[config.mk]
export PLATFORM = ihp-sg13g2
export DESIGN_NAME = fir_coeff_ctrl
export DESIGN_NICKNAME = d
export VERILOG_FILES = /design/src/rtl/fir_coeff_pkg.sv /design/src/rtl/fir_coeff_bank.sv /design/src/rtl/fir_coeff_ctrl.sv
export SDC_FILE = /design/constraint.sdc
export NUM_CORES = 1
export LEC_CHECK = 0
export ABC_AREA = 1
export BUFFER_PORTS_ARGS = -buffer_cell sg13g2_buf_2
export CORE_ASPECT_RATIO = 0.9
export CORE_MARGIN = 25
export CORE_UTILIZATION = 60
export DETAILED_ROUTE_END_ITERATION = 7
export HOLD_SLACK_MARGIN = 0.12
export PLACE_DENSITY = 0.86
export SLEW_MARGIN = 25
export SYNTH_ARGS = -nofsm -noshare
export SYNTH_HDL_FRONTEND = slang
export SYNTH_SLANG_ARGS = --single-unit
export TNS_END_PERCENT = 10
[constraint.sdc]
create_clock -name clk -period 1.89 [get_ports clk]
set_input_delay 0.567 -clock clk [delete_from_list [all_inputs] [get_ports clk]]
set_output_delay 0.567 -clock clk [all_outputs]
set_load 0.03 [all_outputs]
[src/rtl/fir_coeff_pkg.sv]
// fir_coeff_pkg: sizes, default 5x5 kernel and FSM encoding shared by the coefficient controller
package fir_coeff_pkg;
    localparam int NUM_TAPS = 25;
    localparam int COEFF_W  = 16;
    localparam int ADDR_W   = 4;
    localparam int WORDS    = 13;
    localparam logic [ADDR_W-1:0] LAST_ADDR = ADDR_W'(WORDS - 1);
    // listed from tap 24 down to tap 0
    localparam logic [NUM_TAPS*COEFF_W-1:0] DEFAULT_KERNEL = {
        16'h0000, 16'h0000, 16'hFF00, 16'h0000, 16'h0000,
        16'h0000, 16'hFF00, 16'hFE00, 16'hFF00, 16'h0000,
        16'hFF00, 16'hFE00, 16'h1000, 16'hFE00, 16'hFF00,
        16'h0000, 16'hFF00, 16'hFE00, 16'hFF00, 16'h0000,
        16'h0000, 16'h0000, 16'hFF00, 16'h0000, 16'h0000
    };
    typedef enum logic {IDLE = 1'b0, ARMED = 1'b1} state_t;
endpackage

[src/rtl/fir_coeff_bank.sv]
// fir_coeff_bank: shadow and active coefficient registers with word write and whole-bank copy
module fir_coeff_bank
    import fir_coeff_pkg::*;
(
    input  logic                         clk,
    input  logic                         rst,
    input  logic                         wr_en,
    input  logic [ADDR_W-1:0]            wr_addr,
    input  logic [31:0]                  wr_data,
    input  logic                         copy_en,
    output logic [NUM_TAPS*COEFF_W-1:0]  active_o
);
    logic [NUM_TAPS*COEFF_W-1:0] shadow;
    always_ff @(posedge clk) begin
        if (!rst) begin
            shadow   <= DEFAULT_KERNEL;
            active_o <= DEFAULT_KERNEL;
        end else begin
            if (wr_en) begin
                shadow[int'(wr_addr)*2*COEFF_W +: COEFF_W] <= wr_data[15:0];
                // the last word holds only tap 24; its upper half has no tap
                if (wr_addr != LAST_ADDR)
                    shadow[(int'(wr_addr)*2+1)*COEFF_W +: COEFF_W] <= wr_data[31:16];
            end
            if (copy_en)
                active_o <= shadow;
        end
    end
endmodule

[src/rtl/fir_coeff_ctrl.sv]
// fir_coeff_ctrl: frame-synchronous coefficient commit for the 5x5 FIR.
// Define FIR_COEFF_READBACK_EN to add the registered rd_addr/rd_data readback of the active bank.
module fir_coeff_ctrl
    import fir_coeff_pkg::*;
(
    input  logic                         clk,
    input  logic                         rst,
    input  logic                         vs_i,
    input  logic                         wr_en,
    input  logic [ADDR_W-1:0]            wr_addr,
    input  logic [31:0]                  wr_data,
    output logic                         wr_ready,
    input  logic                         commit_req,
    output logic [NUM_TAPS*COEFF_W-1:0]  coeff_o,
    output logic                         pending_o,
    output logic                         commit_done_o,
    output logic                         err_o
`ifdef FIR_COEFF_READBACK_EN
    ,
    input  logic [ADDR_W-1:0]            rd_addr,
    output logic [31:0]                  rd_data
`endif
);
    state_t state, state_n;
    logic vs_q, vs_rise, wr_fire, wr_ok, wr_bad, apply;
    assign vs_rise  = vs_i & ~vs_q;
    assign wr_ready = state == IDLE;
    assign pending_o = state == ARMED;
    assign wr_fire  = wr_en & wr_ready;
    assign wr_ok    = wr_fire & (wr_addr <= LAST_ADDR);
    assign wr_bad   = wr_fire & (wr_addr > LAST_ADDR);
    assign apply    = (state == ARMED) & vs_rise;
    always_comb begin
        state_n = state;
        if (state == IDLE)
            state_n = commit_req ? ARMED : IDLE;
        else
            state_n = vs_rise ? IDLE : ARMED;
    end
    always_ff @(posedge clk) begin
        if (!rst) begin
            state         <= IDLE;
            vs_q          <= 1'b0;
            commit_done_o <= 1'b0;
            err_o         <= 1'b0;
        end else begin
            state         <= state_n;
            vs_q          <= vs_i;
            commit_done_o <= apply;
            err_o         <= apply ? 1'b0 : (err_o | wr_bad);
        end
    end
    fir_coeff_bank u_bank (
        .clk      (clk),
        .rst      (rst),
        .wr_en    (wr_ok),
        .wr_addr  (wr_addr),
        .wr_data  (wr_data),
        .copy_en  (apply),
        .active_o (coeff_o)
    );
`ifdef FIR_COEFF_READBACK_EN
    logic [COEFF_W-1:0] rd_lo, rd_hi;
    // out-of-range selects are never used: the mux below masks them
    assign rd_lo = coeff_o[int'(rd_addr)*2*COEFF_W +: COEFF_W];
    assign rd_hi = coeff_o[(int'(rd_addr)*2+1)*COEFF_W +: COEFF_W];
    always_ff @(posedge clk) begin
        if (!rst)
            rd_data <= '0;
        else
            rd_data <= (rd_addr < LAST_ADDR) ? {rd_hi, rd_lo} :
                       (rd_addr == LAST_ADDR) ? {16'h0000, rd_lo} : 32'h0;
    end
`endif
endmodule

==> Flow_metrics.wiki, run 1 <==
{| class="wikitable"
! Metric !! Value
|-
| Pwr dens || 503.3 mW/mm2
|-
| Post-route minimum period || 1.565 ns
|-
| Worst-case hold path end point || u_bank.active_o[321]$_SDFFE_PN0P_
|-
| Number of cells on the worst reg-to-reg path || 9
|-
| Required time of the critical path || 2.11 ns
|-
| Area of placed instances || 0.07152 mm2
|-
| Largest net degree at the start of global routing || 17
|-
| Total setup buffers inserted after CTS || 0
|-
| Area of the multi-input gates || 0.01518 mm2
|-
| Post-DR wirelength/cell || 29.94 um
|-
| Routed vias/inst || 5.600
|-
| Violated checks || max-fanout violations
|-
| Longest Clk Path Bufs || 3
|-
| Tot GR Track Use || 13.98%
|-
| Root buf cell || sg13g2_buf_16
|-
| Total Neg Setup Slack || 0 ns
|-
| Headroom to the max-slew limit || 77.97%
|-
| Synth cell types || 24
|-
| Wire length of the first global-routing pass || 218.7 mm
|-
| Average size of a mapped cell || 17.38 um2
|-
| Die Width || 386.5 um
|-
| Launch instance of the worst register-to-register path || pending_o$_SDFF_PN0_
|-
| Final #Nets || 5057
|-
| Worst-skew pair later-pin latency || 0.35 ns
|-
| Hold crit path type || reg -> reg
|-
| Crit path buf inv count || 4
|-
| Well-tap cell count || 0
|-
| Category of cells accounting for the largest share of critical-path delay || simple AND/OR/NAND/NOR gates
|-
| Hold depth || 2
|-
| I/O pins || 445
|-
| Commonest register cell after synthesis || sg13g2_dfrbpq_1
|-
| Drt initial violations || 2074
|-
| Run status || complete, but fails checks
|-
| Total of endpoints with negative setup slack in the final report || 0
|-
| Timing-limited maximum frequency || 639.0 MHz
|-
| DRC violations left || 0
|-
| Filler cell count || 3776
|-
| Summed area of non-filler cells in the final layout || 0.07738 mm2
|-
| Footprint of the flip-flops and latches || 0.03939 mm2
|-
| Arrival time worst endpoint || 1.78 ns
|-
| Count of non-filler cells in the finished layout || 5026
|-
| Worst-path cell chain || buf_2 -> nand2_2 -> nor2_1 -> inv_1 -> nor2_2 -> buf_8 -> buf_1 -> a21oi_1 -> o21ai_1
|-
| FP Rows || 79
|-
| Most frequent cells after synthesis || sg13g2_dfrbpq_1, sg13g2_inv_1, sg13g2_o21ai_1, sg13g2_nand2_1, sg13g2_nor2_1
|-
| Pins over their fanout limit || 1
|-
| Gate count after technology mapping || 3517
|-
| Slew of the pin with the lowest slew margin || 0.5524 ns
|-
| Clock transition at path regs || 0.03 ns
|-
| Number of max-cap violations || 0
|-
| Number of hold violations in the final report || 0
|-
| Sequential cell area fraction in the yosys report || 64.42%
|-
| Most numerous cell in the Yosys netlist || sg13g2_dfrbpq_1
|-
| Nature of the critical path startpoint || primary input
|-
| Buffers added on ports || 444
|-
| RR Endpoint || u_bank.shadow[264]$_SDFFE_PN1P_
|-
| R2r setup slk || 0.35 ns
|-
| Maximum resistive drop on vdd || 32.23 mV
|-
| Routed via count || 28148
|-
| Via count of the first global-routing pass || 27568
|-
| Cell area after synthesis || 0.06114 mm2
|-
| Die Footprint || 0.1364 mm2
|-
| Total design power || 38.95 mW
|-
| Number of flip-flops and latches in the synthesized netlist || 804
|-
| Count of instances resized after the clock tree is built || 0
|-
| Slew Viols, Final || 0
|-
| Final setup skew || 0.009692 ns
|-
| # hold bufs at CTS || 0
|-
| TritonCTS buffer count || 118
|-
| Number of synthesis warnings || 1
|-
| Worst Setup Path Type || in -> reg
|-
| Count of nets left with antenna violations after detail routing || 0
|-
| Slowest cell on the critical path || sg13g2_nor2_1
|-
| Post-detailed-placement half-perimeter wirelength || 112.5 mm
|-
| Area added between synthesis and finish || 26.56%
|-
| Final weighted congestion in routability-driven placement || 0.5729
|-
| Element type at the critical path end || register
|-
| Ratio of cells with drive above 1 in the final layout || 14.19%
|-
| Die height || 352.8 um
|-
| Delay of the slowest cell on the worst path || 0.32 ns
|-
| TritonCTS clock tree || built
|-
| Library cell occupying the most area in the post-synthesis netlist || sg13g2_dfrbpq_1
|-
| Ranking of synthesized cells by area || sg13g2_dfrbpq_1, sg13g2_o21ai_1, sg13g2_inv_1, sg13g2_nand2_1, sg13g2_nor2_1
|-
| Inst Count DP || 4896
|-
| Initial antenna violation count || 0
|-
| H-tree depth || 4
|-
| Unrepaired setup endpoints after global routing || false
|-
| Area share of the leading cell type in the synthesized netlist || 64.42%
|-
| Fraction of the cycle the final worst path needs || 82.80%
|-
| Clock Sinks || 804
|-
| Total core area || 0.1003 mm2
|-
| Global route total overflow || 0
|-
| Initial cell density of the core || 60.94%
|-
| Antenna diodes || 0
|-
| Final wirelength || 150.5 mm
|-
| Number of iterations in the first detailed-routing pass || 5
|-
| Hold path start || u_bank.shadow[321]$_SDFFE_PN0P_
|-
| Critical Path Fanout Max || 8
|-
| Leak Pwr || 2026 nW
|}
==> worst min-delay path: stages, from the launching register on <==
cell and delay, ns:
sg13g2_dfrbpq_1 0.18, sg13g2_nand2_1 0.04, sg13g2_o21ai_1 0.04
==> per-layer routing <==
layer   vias up  global-route usage, %  wire, um
Metal1    13903                      -         -
Metal2    13154                  35.13     77450
Metal3     1085                  21.31     64220
Metal4        6                 0.8191      8782
Metal5        -                      0        18
==> registers in the layout (all words and copies together) (netlist names) <==
signal and count:
commit_done_o 1, err_o 1, pending_o 1, u_bank.active_o 400, u_bank.shadow 400, vs_q 1
==> through the flow <==
stage,hold slack (ns),worst slack [ns],utilization [%]
6_report,0.2859,0.3251,77.12
5_1_grt,0.2900,0.2757,77.12
4_1_cts,0.2767,0.3954,77.12
3_5_place_dp,0.2786,0.03460,71.28
3_3_place_gp,0.2746,0.04210,71.28
2_1_floorplan,0.2657,0.5202,-
==> placed cells by master (no fill, tap or decap) <==
cell,instances
sg13g2_a21oi_1,234
sg13g2_a22oi_1,93
sg13g2_buf_1,306
sg13g2_buf_16,130
sg13g2_buf_2,512
sg13g2_buf_4,22
sg13g2_buf_8,14
sg13g2_dfrbpq_1,804
sg13g2_inv_1,626
sg13g2_inv_2,5
sg13g2_inv_4,10
sg13g2_inv_8,1
sg13g2_nand2_1,405
sg13g2_nand2_2,5
sg13g2_nand2b_1,1
sg13g2_nand3_1,32
sg13g2_nand3b_1,1
sg13g2_nand4_1,11
sg13g2_nor2_1,327
sg13g2_nor2_2,10
sg13g2_nor2b_1,13
sg13g2_nor3_1,118
sg13g2_nor3_2,4
sg13g2_o21ai_1,538
sg13g2_tiehi,804
==> final cells by class <==
type / instances / area share [%]
clock buffer: 129 / 7.562
clock inverter: 1 / 0.01407
inverter: 641 / 4.600
multi-input combinational: 1792 / 19.61
sequential: 804 / 50.90
tie: 804 / 7.541
timing repair buffer: 855 / 9.770
==> worst max-delay path by stage <==
stage | start | to | cells past startpoint
6_report | wr_en | u_bank.shadow[264]$_SDFFE_PN1P_ | 9
5_1_grt | pending_o$_SDFF_PN0_ | u_bank.shadow[34]$_SDFFE_PN0P_ | 8
4_1_cts | pending_o$_SDFF_PN0_ | u_bank.shadow[269]$_SDFFE_PN1P_ | 9
3_5_place_dp | wr_en | u_bank.shadow[269]$_SDFFE_PN1P_ | 9
3_3_place_gp | wr_en | u_bank.shadow[263]$_SDFFE_PN0P_ | 7
2_1_floorplan | wr_addr[2] | u_bank.shadow[336]$_SDFFE_PN0P_ | 8
==> report_power, final <==
group | switching, mW | internal (mW)
registers | 0.0684 | 22.7
clock network | 5.07 | 9.90
logic | 0.924 | 0.260
total | 6.07 | 32.9
==> cells by family after synthesis <==
logic type | synth area share, %
and+or+nand+nor | 11.71
buffers and inverters | 10.75
AOI/OAI and AO/OA | 13.11
DFF | 64.42
other | 0.01187
Power figures use the tool's default switching activity.
==> run 2: changes to the inputs <==
Settings changed: ABC_AREA 1 to 0, CORE_UTILIZATION 60 to 52, PLACE_DENSITY 0.86 to 0.78.
Clock period 1.89 ns to 1.35 ns, I/O delays scaled along.
==> Flow_metrics.wiki, run 2 <==
{| class="wikitable"
! Metric !! Value
|-
| Leak Pwr || 3227 nW (was 2026 nW)
|-
| Final #Nets || 4840 (was 5057)
|-
| Number of synthesis warnings || 1 (unchanged)
|-
| Buffers added on ports || 444 (unchanged)
|-
| Hold depth || 2 (unchanged)
|-
| Gate count after technology mapping || 3208 (was 3517)
|-
| Commonest register cell after synthesis || sg13g2_dfrbpq_1 (unchanged)
|-
| Final setup skew || 0.009356 ns (was 0.009692 ns)
|-
| Global route total overflow || 0 (unchanged)
|-
| Arrival time worst endpoint || 1.50 ns (was 1.78 ns)
|-
| Most numerous cell in the Yosys netlist || sg13g2_dfrbpq_1 (unchanged)
|-
| Critical Path Fanout Max || 8 (unchanged)
|-
| Total setup buffers inserted after CTS || 0 (unchanged)
|-
| TritonCTS clock tree || built (unchanged)
|-
| End-of-flow core utilization || 67.25% (was 77.12%)
|-
| Root buf cell || sg13g2_buf_16 (unchanged)
|-
| Total core area || 0.1241 mm2 (was 0.1003 mm2)
|-
| Timing-limited maximum frequency || 787.1 MHz
|-
| Fraction of the cycle the final worst path needs || 94.11%
|-
| Area share of xor/xnor cells in the synthesized design || 0% (unchanged)
|-
| Dominant combinational cell family by area after synthesis || buffers and inverters (was compound AO/OA/AOI/OAI gates)
|-
| Final wirelength || 150.1 mm (was 150.5 mm)
|-
| Antenna diodes || 0 (unchanged)
|-
| H-tree depth || 4 (unchanged)
|-
| Wire length of the first global-routing pass || 215.4 mm (was 218.7 mm)
|-
| Pins over their fanout limit || 1 (unchanged)
|-
| I/O pins || 445 (unchanged)
|-
| Drt initial violations || 1432 (was 2074)
|-
| Number of iterations in the first detailed-routing pass || 5 (unchanged)
|-
| Post-DR wirelength/cell || 31.22 um (was 29.94 um)
|-
| Average size of a mapped cell || 20.38 um2 (was 17.38 um2)
|-
| Synth cell types || 30 (was 24)
|-
| Die Footprint || 0.1637 mm2 (was 0.1364 mm2)
|-
| Final weighted congestion in routability-driven placement || 0.5621 (was 0.5729)
|-
| TritonCTS buffer count || 118 (unchanged)
|-
| Biggest regs || u_bank.active_o (400), u_bank.shadow (400) (unchanged)
|-
| Total design power || 54.87 mW (was 38.95 mW)
|-
| Routed vias/inst || 5.319 (was 5.600)
|-
| Ratio of cells with drive above 1 in the final layout || 18.67% (was 14.19%)
|-
| Area added between synthesis and finish || 27.64% (was 26.56%)
|-
| Number of flip-flops and latches in the synthesized netlist || 804 (unchanged)
|-
| Clock transition at path regs || 0.02 ns (was 0.03 ns)
|-
| Well-tap cell count || 0 (unchanged)
|-
| Worst-case setup margin in the final layout || 0.07953 ns (was 0.3251 ns)
|-
| Sequential cell area fraction in the yosys report || 60.26% (was 64.42%)
|-
| Start point of the critical path || pending_o$_SDFF_PN0_ (was wr_en)
|-
| Area of placed instances || 0.07754 mm2 (was 0.07152 mm2)
|-
| # hold bufs at CTS || 0 (unchanged)
|-
| Routed via count || 25580 (was 28148)
|-
| Unrepaired setup endpoints after global routing || false (unchanged)
|-
| Worst-skew pair later-pin latency || 0.36 ns (was 0.35 ns)
|-
| Via count of the first global-routing pass || 26592 (was 27568)
|-
| DRC violations left || 0 (unchanged)
|-
| Element type at the critical path end || register (unchanged)
|-
| Nature of the critical path startpoint || register (was primary input)
|-
| Area share of the leading cell type in the synthesized netlist || 60.26% (was 64.42%)
|-
| Mux contribution to synthesized area || 11.10% (was 0%)
|-
| Most frequent cells after synthesis || sg13g2_dfrbpq_1, sg13g2_inv_1, sg13g2_mux2_1, sg13g2_and2_1, sg13g2_nand3_1 (was sg13g2_dfrbpq_1, sg13g2_inv_1, sg13g2_o21ai_1, sg13g2_nand2_1, sg13g2_nor2_1)
|-
| Clock Sinks || 804 (unchanged)
|-
| Ranking of synthesized cells by area || sg13g2_dfrbpq_1, sg13g2_mux2_1, sg13g2_and2_1, sg13g2_nand3_1, sg13g2_o21ai_1 (was sg13g2_dfrbpq_1, sg13g2_o21ai_1, sg13g2_inv_1, sg13g2_nand2_1, sg13g2_nor2_1)
|-
| Post-route minimum period || 1.270 ns
|-
| Required time of the critical path || 1.58 ns (was 2.11 ns)
|-
| Die height || 386.3 um (was 352.8 um)
|-
| Delay of the slowest cell on the worst path || 0.19 ns (was 0.32 ns)
|-
| FP Rows || 88 (was 79)
|-
| Initial antenna violation count || 1 (was 0)
|-
| RR Endpoint || u_bank.shadow[285]$_SDFFE_PN1P_ (was u_bank.shadow[264]$_SDFFE_PN1P_)
|-
| Number of max-cap violations || 0 (unchanged)
|-
| Run status || complete, but fails checks (unchanged)
|-
| Initial cell density of the core || 52.69% (was 60.94%)
|-
| R2r setup slk || 0.08 ns (was 0.35 ns)
|-
| Headroom to the max-slew limit || 90.90% (was 77.97%)
|-
| Largest net degree at the start of global routing || 17 (unchanged)
|-
| Slew of the pin with the lowest slew margin || 0.2281 ns (was 0.5524 ns)
|-
| Total of endpoints with negative setup slack in the final report || 0 (unchanged)
|-
| Summed area of non-filler cells in the final layout || 0.08343 mm2 (was 0.07738 mm2)
|-
| Library cell occupying the most area in the post-synthesis netlist || sg13g2_dfrbpq_1 (unchanged)
|-
| Cell area after synthesis || 0.06536 mm2 (was 0.06114 mm2)
|-
| Count of instances resized after the clock tree is built || 4 (was 0)
|-
| Tot GR Track Use || 11.68% (was 13.98%)
|-
| Compound-gate portion of the synthesized area || 5.913% (was 13.11%)
|-
| Simple logic cell fraction of the synthesized area || 11.12% (was 11.71%)
|-
| Worst-case hold path end point || u_bank.active_o[56]$_SDFFE_PN0P_ (was u_bank.active_o[321]$_SDFFE_PN0P_)
|-
| Slowest cell on the critical path || sg13g2_mux2_1 (was sg13g2_nor2_1)
|-
| Number of cells on the worst reg-to-reg path || 7 (was 9)
|-
| Slew Viols, Final || 0 (unchanged)
|-
| Number of hold violations in the final report || 0 (unchanged)
|-
| Hold path start || u_bank.shadow[56]$_SDFFE_PN0P_ (was u_bank.shadow[321]$_SDFFE_PN0P_)
|-
| Die Width || 423.7 um (was 386.5 um)
|-
| Most frequent cells in the layout || sg13g2_dfrbpq_1, sg13g2_tiehi, sg13g2_buf_2, sg13g2_inv_1, sg13g2_mux2_1 (was sg13g2_dfrbpq_1, sg13g2_tiehi, sg13g2_inv_1, sg13g2_o21ai_1, sg13g2_buf_2)
|-
| Maximum resistive drop on vdd || 21.25 mV (was 32.23 mV)
|-
| Hold crit path type || reg -> reg (unchanged)
|-
| Count of nets left with antenna violations after detail routing || 0 (unchanged)
|-
| Post-detailed-placement half-perimeter wirelength || 118.9 mm (was 112.5 mm)
|-
| Pwr dens || 657.7 mW/mm2 (was 503.3 mW/mm2)
|-
| Worst-path cell chain || buf_2 -> nand3b_1 -> nor4_2 -> buf_8 -> buf_16 -> buf_4 -> mux2_1 (was buf_2 -> nand2_2 -> nor2_1 -> inv_1 -> nor2_2 -> buf_8 -> buf_1 -> a21oi_1 -> o21ai_1)
|-
| Longest Clk Path Bufs || 3 (unchanged)
|-
| Launch instance of the worst register-to-register path || pending_o$_SDFF_PN0_ (unchanged)
|-
| Worst Setup Path Type || reg -> reg (was in -> reg)
|-
| Violated checks || max-fanout violations (unchanged)
|-
| Worst-case setup slack after placement || -0.3608 ns (was 0.03460 ns)
|}
## run 2: critical path: cells and delay by family, from the launching register on
family	cells	cell delay, ns
buf+inv	4	0.46
simple gates	2	0.32
mux	1	0.19
flops	1	0.17
## run 2: metrics by stage
stage,TNS [ns],hold slack [ns],instances
global route,0,0.2304,4809
floorplan,0,0.2651,4011
global placement,-21.81,0.2728,4672
finish,0,0.2782,4809
CTS,0,0.2330,4809
detailed placement,-28.47,0.2779,4679
## run 2: metal layers
layer | vias to the layer above | routed length [um] | track usage, %
Metal3 | 496 | 67730 | 19.17
Metal1 | 13429 | - | -
Metal4 | 2 | 4237 | 0.4015
Metal2 | 11653 | 78170 | 27.98
Metal5 | - | 2 | 0
## run 2: logic make-up (layout without fill, tap and decap cells)
logic type,after synthesis,count (layout)
buf+inv,788,1586
flops,804,804
other cells,1,804
compound gates,406,406
mux,400,400
simple gates,809,809
## run 2: cell type report
| cell class | instances | area, um2 |
|---|---|---|
| Fill cell | 5471 | 40630 |
| Clock inverter | 1 | 10.89 |
| Clock buffer | 129 | 5851 |
| Sequential cell | 804 | 39390 |
| Multi-Input combinational cell | 1615 | 18400 |
| Inverter | 499 | 2716 |
| Tie cell | 804 | 5835 |
| Timing Repair Buffer | 957 | 11230 |
## run 2: how the worst max path moves through the flow
stage               slack, ns  cells after the start                          endpoint
floorplan                0.13                      7   u_bank.shadow[281]$_SDFFE_PN1P_
global placement        -0.11                      7   u_bank.shadow[105]$_SDFFE_PN1P_
detailed placement      -0.36                      8   u_bank.shadow[285]$_SDFFE_PN1P_
CTS                      0.01                      9  u_bank.active_o[85]$_SDFFE_PN0P_
global route             0.02                      8  u_bank.active_o[80]$_SDFFE_PN0P_
finish                   0.08                      7   u_bank.shadow[285]$_SDFFE_PN1P_
## run 2: power by group
group / internal [mW] / switching (mW) / total, mW
clock: 13.9 / 7.05 / 20.9
sequential: 31.7 / 0.0491 / 31.7
combinational: 0.867 / 1.37 / 2.24
total: 46.4 / 8.47 / 54.9
==> run 3: changes to the inputs <==
Settings changed: SYNTH_HIERARCHICAL set to 1.
==> Flow_metrics.wiki, run 3 <==
{| class="wikitable"
! Metric !! Value
|-
| Run status || complete, but fails checks (unchanged)
|-
| Violated checks || max-fanout violations, negative setup slack (was max-fanout violations)
|-
| Average size of a mapped cell || 22.86 um2 (was 20.38 um2)
|-
| Biggest regs || u_bank/active_o (400), u_bank/shadow (400) (was u_bank.active_o (400), u_bank.shadow (400))
|-
| Highest-utilization routing layer at the global route stage || Metal2 (unchanged)
|-
| Slew Viols, Final || 0 (unchanged)
|-
| Worst Setup Path Type || in -> reg (was reg -> reg)
|-
| Sequential cell area fraction in the yosys report || 60.17% (was 60.26%)
|-
| Total core area || 0.1242 mm2 (was 0.1241 mm2)
|-
| Synth cell types || 28 (was 30)
|-
| Element type at the critical path end || register (unchanged)
|-
| Initial antenna violation count || 1 (unchanged)
|-
| Final weighted congestion in routability-driven placement || 0.5658 (was 0.5621)
|-
| Number of max-cap violations || 0 (unchanged)
|-
| Min Hold Slack || 0.2392 ns (was 0.2782 ns)
|-
| Delay of the slowest cell on the worst path || 0.19 ns (about the same)
|-
| Longest Clk Path Bufs || 3 (unchanged)
|-
| Buffers added on ports || 444 (unchanged)
|-
| # hold bufs at CTS || 0 (unchanged)
|-
| Gate count after technology mapping || 2863 (was 3208)
|-
| Number of iterations in the first detailed-routing pass || 5 (unchanged)
|-
| Wire length of the first global-routing pass || 205.5 mm (was 215.4 mm)
|-
| Count of nets left with antenna violations after detail routing || 0 (unchanged)
|-
| Number of synthesis warnings || 4 (was 1)
|-
| Metal2 Use GR || 26.07% (was 27.98%)
|-
| Post-route minimum period || 1.369 ns (was 1.270 ns)
|-
| Pins over their fanout limit || 1 (unchanged)
|-
| Routed vias/inst || 5.186 (was 5.319)
|-
| Root buf cell || sg13g2_buf_16 (unchanged)
|-
| Die height || 386.6 um (was 386.3 um)
|-
| Total of endpoints with negative setup slack in the final report || 9 (was 0)
|-
| Well-tap cell count || 0 (unchanged)
|-
| Most common cell after layout, fill and taps aside || sg13g2_tiehi
|-
| Total design power || 55.53 mW (was 54.87 mW)
|-
| Commonest register cell after synthesis || sg13g2_dfrbpq_1 (unchanged)
|-
| TritonCTS buffer count || 118 (unchanged)
|-
| Ratio of cells with drive above 1 in the final layout || 20.24% (was 18.67%)
|-
| Critical Path Fanout Max || 8 (unchanged)
|-
| Die Width || 424.0 um (was 423.7 um)
|-
| Arrival time worst endpoint || 1.59 ns (was 1.50 ns)
|-
| Slew of the pin with the lowest slew margin || 0.3166 ns (was 0.2281 ns)
|-
| Pwr dens || 654.2 mW/mm2 (was 657.7 mW/mm2)
|-
| DRC violations left || 0 (unchanged)
|-
| Post-DR wirelength/cell || 32.34 um (was 31.22 um)
|-
| Ranking of synthesized cells by area || sg13g2_dfrbpq_1, sg13g2_mux2_1, sg13g2_and2_1, sg13g2_nand2b_1, sg13g2_buf_2 (was sg13g2_dfrbpq_1, sg13g2_mux2_1, sg13g2_and2_1, sg13g2_nand3_1, sg13g2_o21ai_1)
|-
| Post-detailed-placement half-perimeter wirelength || 113.0 mm (was 118.9 mm)
|-
| I/O pins || 445 (unchanged)
|-
| Final #Nets || 4477 (was 4840)
|-
| Initial cell density of the core || 52.70% (was 52.69%)
|-
| FP Rows || 88 (unchanged)
|-
| End-of-flow core utilization || 68.34% (was 67.25%)
|-
| Most numerous cell in the Yosys netlist || sg13g2_dfrbpq_1 (unchanged)
|-
| Number of flip-flops and latches in the synthesized netlist || 804 (unchanged)
|-
| Antenna diodes || 0 (unchanged)
|-
| TritonCTS clock tree || built (unchanged)
|-
| Fraction of the cycle the final worst path needs || 101.4% (was 94.11%)
|-
| Final wirelength || 143.8 mm (was 150.1 mm)
|-
| Worst-path cell chain || buf_2 -> or2_2 -> nand3_1 -> and2_2 -> nand3b_1 -> nor3_2 -> buf_8 -> buf_8 -> mux2_1 (was buf_2 -> nand3b_1 -> nor4_2 -> buf_8 -> buf_16 -> buf_4 -> mux2_1)
|-
| Category of cells accounting for the largest share of critical-path delay || simple AND/OR/NAND/NOR gates (was buffers and inverters)
|-
| Number of hold violations in the final report || 0 (unchanged)
|-
| Nature of the critical path startpoint || primary input (was register)
|-
| Crit path buf inv count || 3 (was 4)
|-
| Leak Pwr || 3180 nW (was 3227 nW)
|-
| Via count of the first global-routing pass || 25124 (was 26592)
|-
| Metal4 global-route usage || 0.2293% (was 0.4015%)
|-
| Count of non-filler cells in the finished layout || 4446 (was 4809)
|-
| Hold crit path type || in -> reg (was reg -> reg)
|-
| Timing-limited maximum frequency || 730.7 MHz (was 787.1 MHz)
|-
| Cell area after synthesis || 0.06546 mm2 (was 0.06536 mm2)
|-
| Tot GR Track Use || 11.20% (was 11.68%)
|-
| Slowest cell on the critical path || sg13g2_nand3b_1 (was sg13g2_mux2_1)
|-
| Headroom to the max-slew limit || 87.37% (was 90.90%)
|-
| Required time of the critical path || 1.58 ns (about the same)
|-
| Clock transition at path regs || 0.03 ns (was 0.02 ns)
|-
| Area share of the leading cell type in the synthesized netlist || 60.17% (was 60.26%)
|-
| Library cell occupying the most area in the post-synthesis netlist || sg13g2_dfrbpq_1 (unchanged)
|-
| Final setup skew || 0.01286 ns (was 0.009356 ns)
|-
| Clock Sinks || 804 (unchanged)
|-
| Largest net degree at the start of global routing || 17 (unchanged)
|-
| Global route total overflow || 0 (unchanged)
|-
| Worst-case setup margin in the final layout || -0.01857 ns (was 0.07953 ns)
|-
| Most frequent cells in the layout || sg13g2_tiehi, sg13g2_dfrbpq_1, sg13g2_mux2_1, sg13g2_and2_1, sg13g2_buf_2 (was sg13g2_dfrbpq_1, sg13g2_tiehi, sg13g2_buf_2, sg13g2_inv_1, sg13g2_mux2_1)
|-
| Most frequent cells after synthesis || sg13g2_dfrbpq_1, sg13g2_mux2_1, sg13g2_and2_1, sg13g2_nand2b_1, sg13g2_buf_2 (was sg13g2_dfrbpq_1, sg13g2_inv_1, sg13g2_mux2_1, sg13g2_and2_1, sg13g2_nand3_1)
|-
| Routed via count || 23055 (was 25580)
|-
| Most used cell along the critical path || sg13g2_buf_8
|-
| GR Metal3 Demand/Resource || 19.10% (was 19.17%)
|-
| Drt initial violations || 966 (was 1432)
|-
| Worst-skew pair later-pin latency || 0.36 ns (about the same)
|-
| Area added between synthesis and finish || 29.69% (was 27.64%)
|-
| Worst-case setup slack after placement || -0.4150 ns (was -0.3608 ns)
|-
| Maximum resistive drop on vdd || 29.93 mV (was 21.25 mV)
|-
| Die Footprint || 0.1639 mm2 (was 0.1637 mm2)
|-
| H-tree depth || 4 (unchanged)
|-
| Inst Count DP || 4310 (was 4679)
|-
| Unrepaired setup endpoints after global routing || true (was false)
|}
-- run 3: changes by cell type in the layout (fill, tap and decap cells not counted), sizes merged, moves of 43 or more --
| cell | delta |
|---|---|
| nand3 | -217 |
| nand2b | +190 |
| a22oi | -93 |
| inv | -494 |
| and2 | +309 |
| o21ai | -307 |
| mux2 | +307 |
| buf | -43 |
-- run 3: final timing paths --
path / from / depth (start not counted) / to / slack (ns)
max reg2reg: pending_o$_SDFF_PN0_ / 7 / u_bank/shadow[88]$_SDFFE_PN0P_ / 0.02
min: commit_req / 3 / pending_o$_SDFF_PN0_ / 0.24
min reg2reg: err_o$_SDFF_PP0_ / 2 / err_o$_SDFF_PP0_ / 0.31
max: wr_addr[0] / 9 / u_bank/shadow[88]$_SDFFE_PN0P_ / -0.02
-- run 3: power breakdown --
part,total (mW),internal (mW),switching (mW)
Sequential,32.0,31.9,0.107
Clock,20.9,13.9,7.06
Combinational,2.61,1.15,1.46
-- run 3: per-stage QoR --
| stage | TNS, ns | area, um2 |
|---|---|---|
| 5_1_grt | -0.5659 | 84890 |
| 4_1_cts | -0.01041 | 84770 |
| 6_report | -0.07728 | 84890 |
| 3_5_place_dp | -137.47 | 78850 |
| 3_3_place_gp | -110.54 | 78770 |
| 2_1_floorplan | -15.96 | 71280 |
-- run 3: layer usage --
layer	up-vias	wire, um
Metal1	12484	-
Metal2	10296	74070
Metal3	271	67120
Metal4	4	2455
Metal5	-	113
-- run 3: logic make-up (layout without fill, tap and decap cells) --
group / Yosys count / after routing / share of synthesized area [%]
other cells: 2 / 804 / 0.02217
compound gates: 3 / 3 / 0.04712
mux: 707 / 707 / 19.60
flops: 804 / 804 / 60.17
simple gates: 1079 / 1079 / 14.85
buf+inv: 268 / 1049 / 5.313
-- run 3: worst reg2reg max path: stages, from the launching register on --
cell and delay, ns:
sg13g2_dfrbpq_2 0.19, sg13g2_nor2b_2 0.06, sg13g2_and2_2 0.16, sg13g2_nand3b_1 0.19
sg13g2_nor3_2 0.19, sg13g2_buf_8 0.15, sg13g2_buf_8 0.10, sg13g2_mux2_1 0.16
-- run 3: what timing repair did --
| item | CTS | global route |
|---|---|---|
| resized for setup | 10 | 11 |
| setup endpoints to repair | 122 | 53 |
| pin swaps | 1 | 2 |
| setup buffers | 1 | 5 |
-- run 3: cell type report --
cell class | count | area [um2]
Sequential cell | 804 | 39390
Fill cell | 5386 | 39330
Multi-Input combinational cell | 1789 | 22580
Timing Repair Buffer | 914 | 11190
Clock buffer | 129 | 5851
Tie cell | 804 | 5835
Inverter | 5 | 27.22
Clock inverter | 1 | 10.89
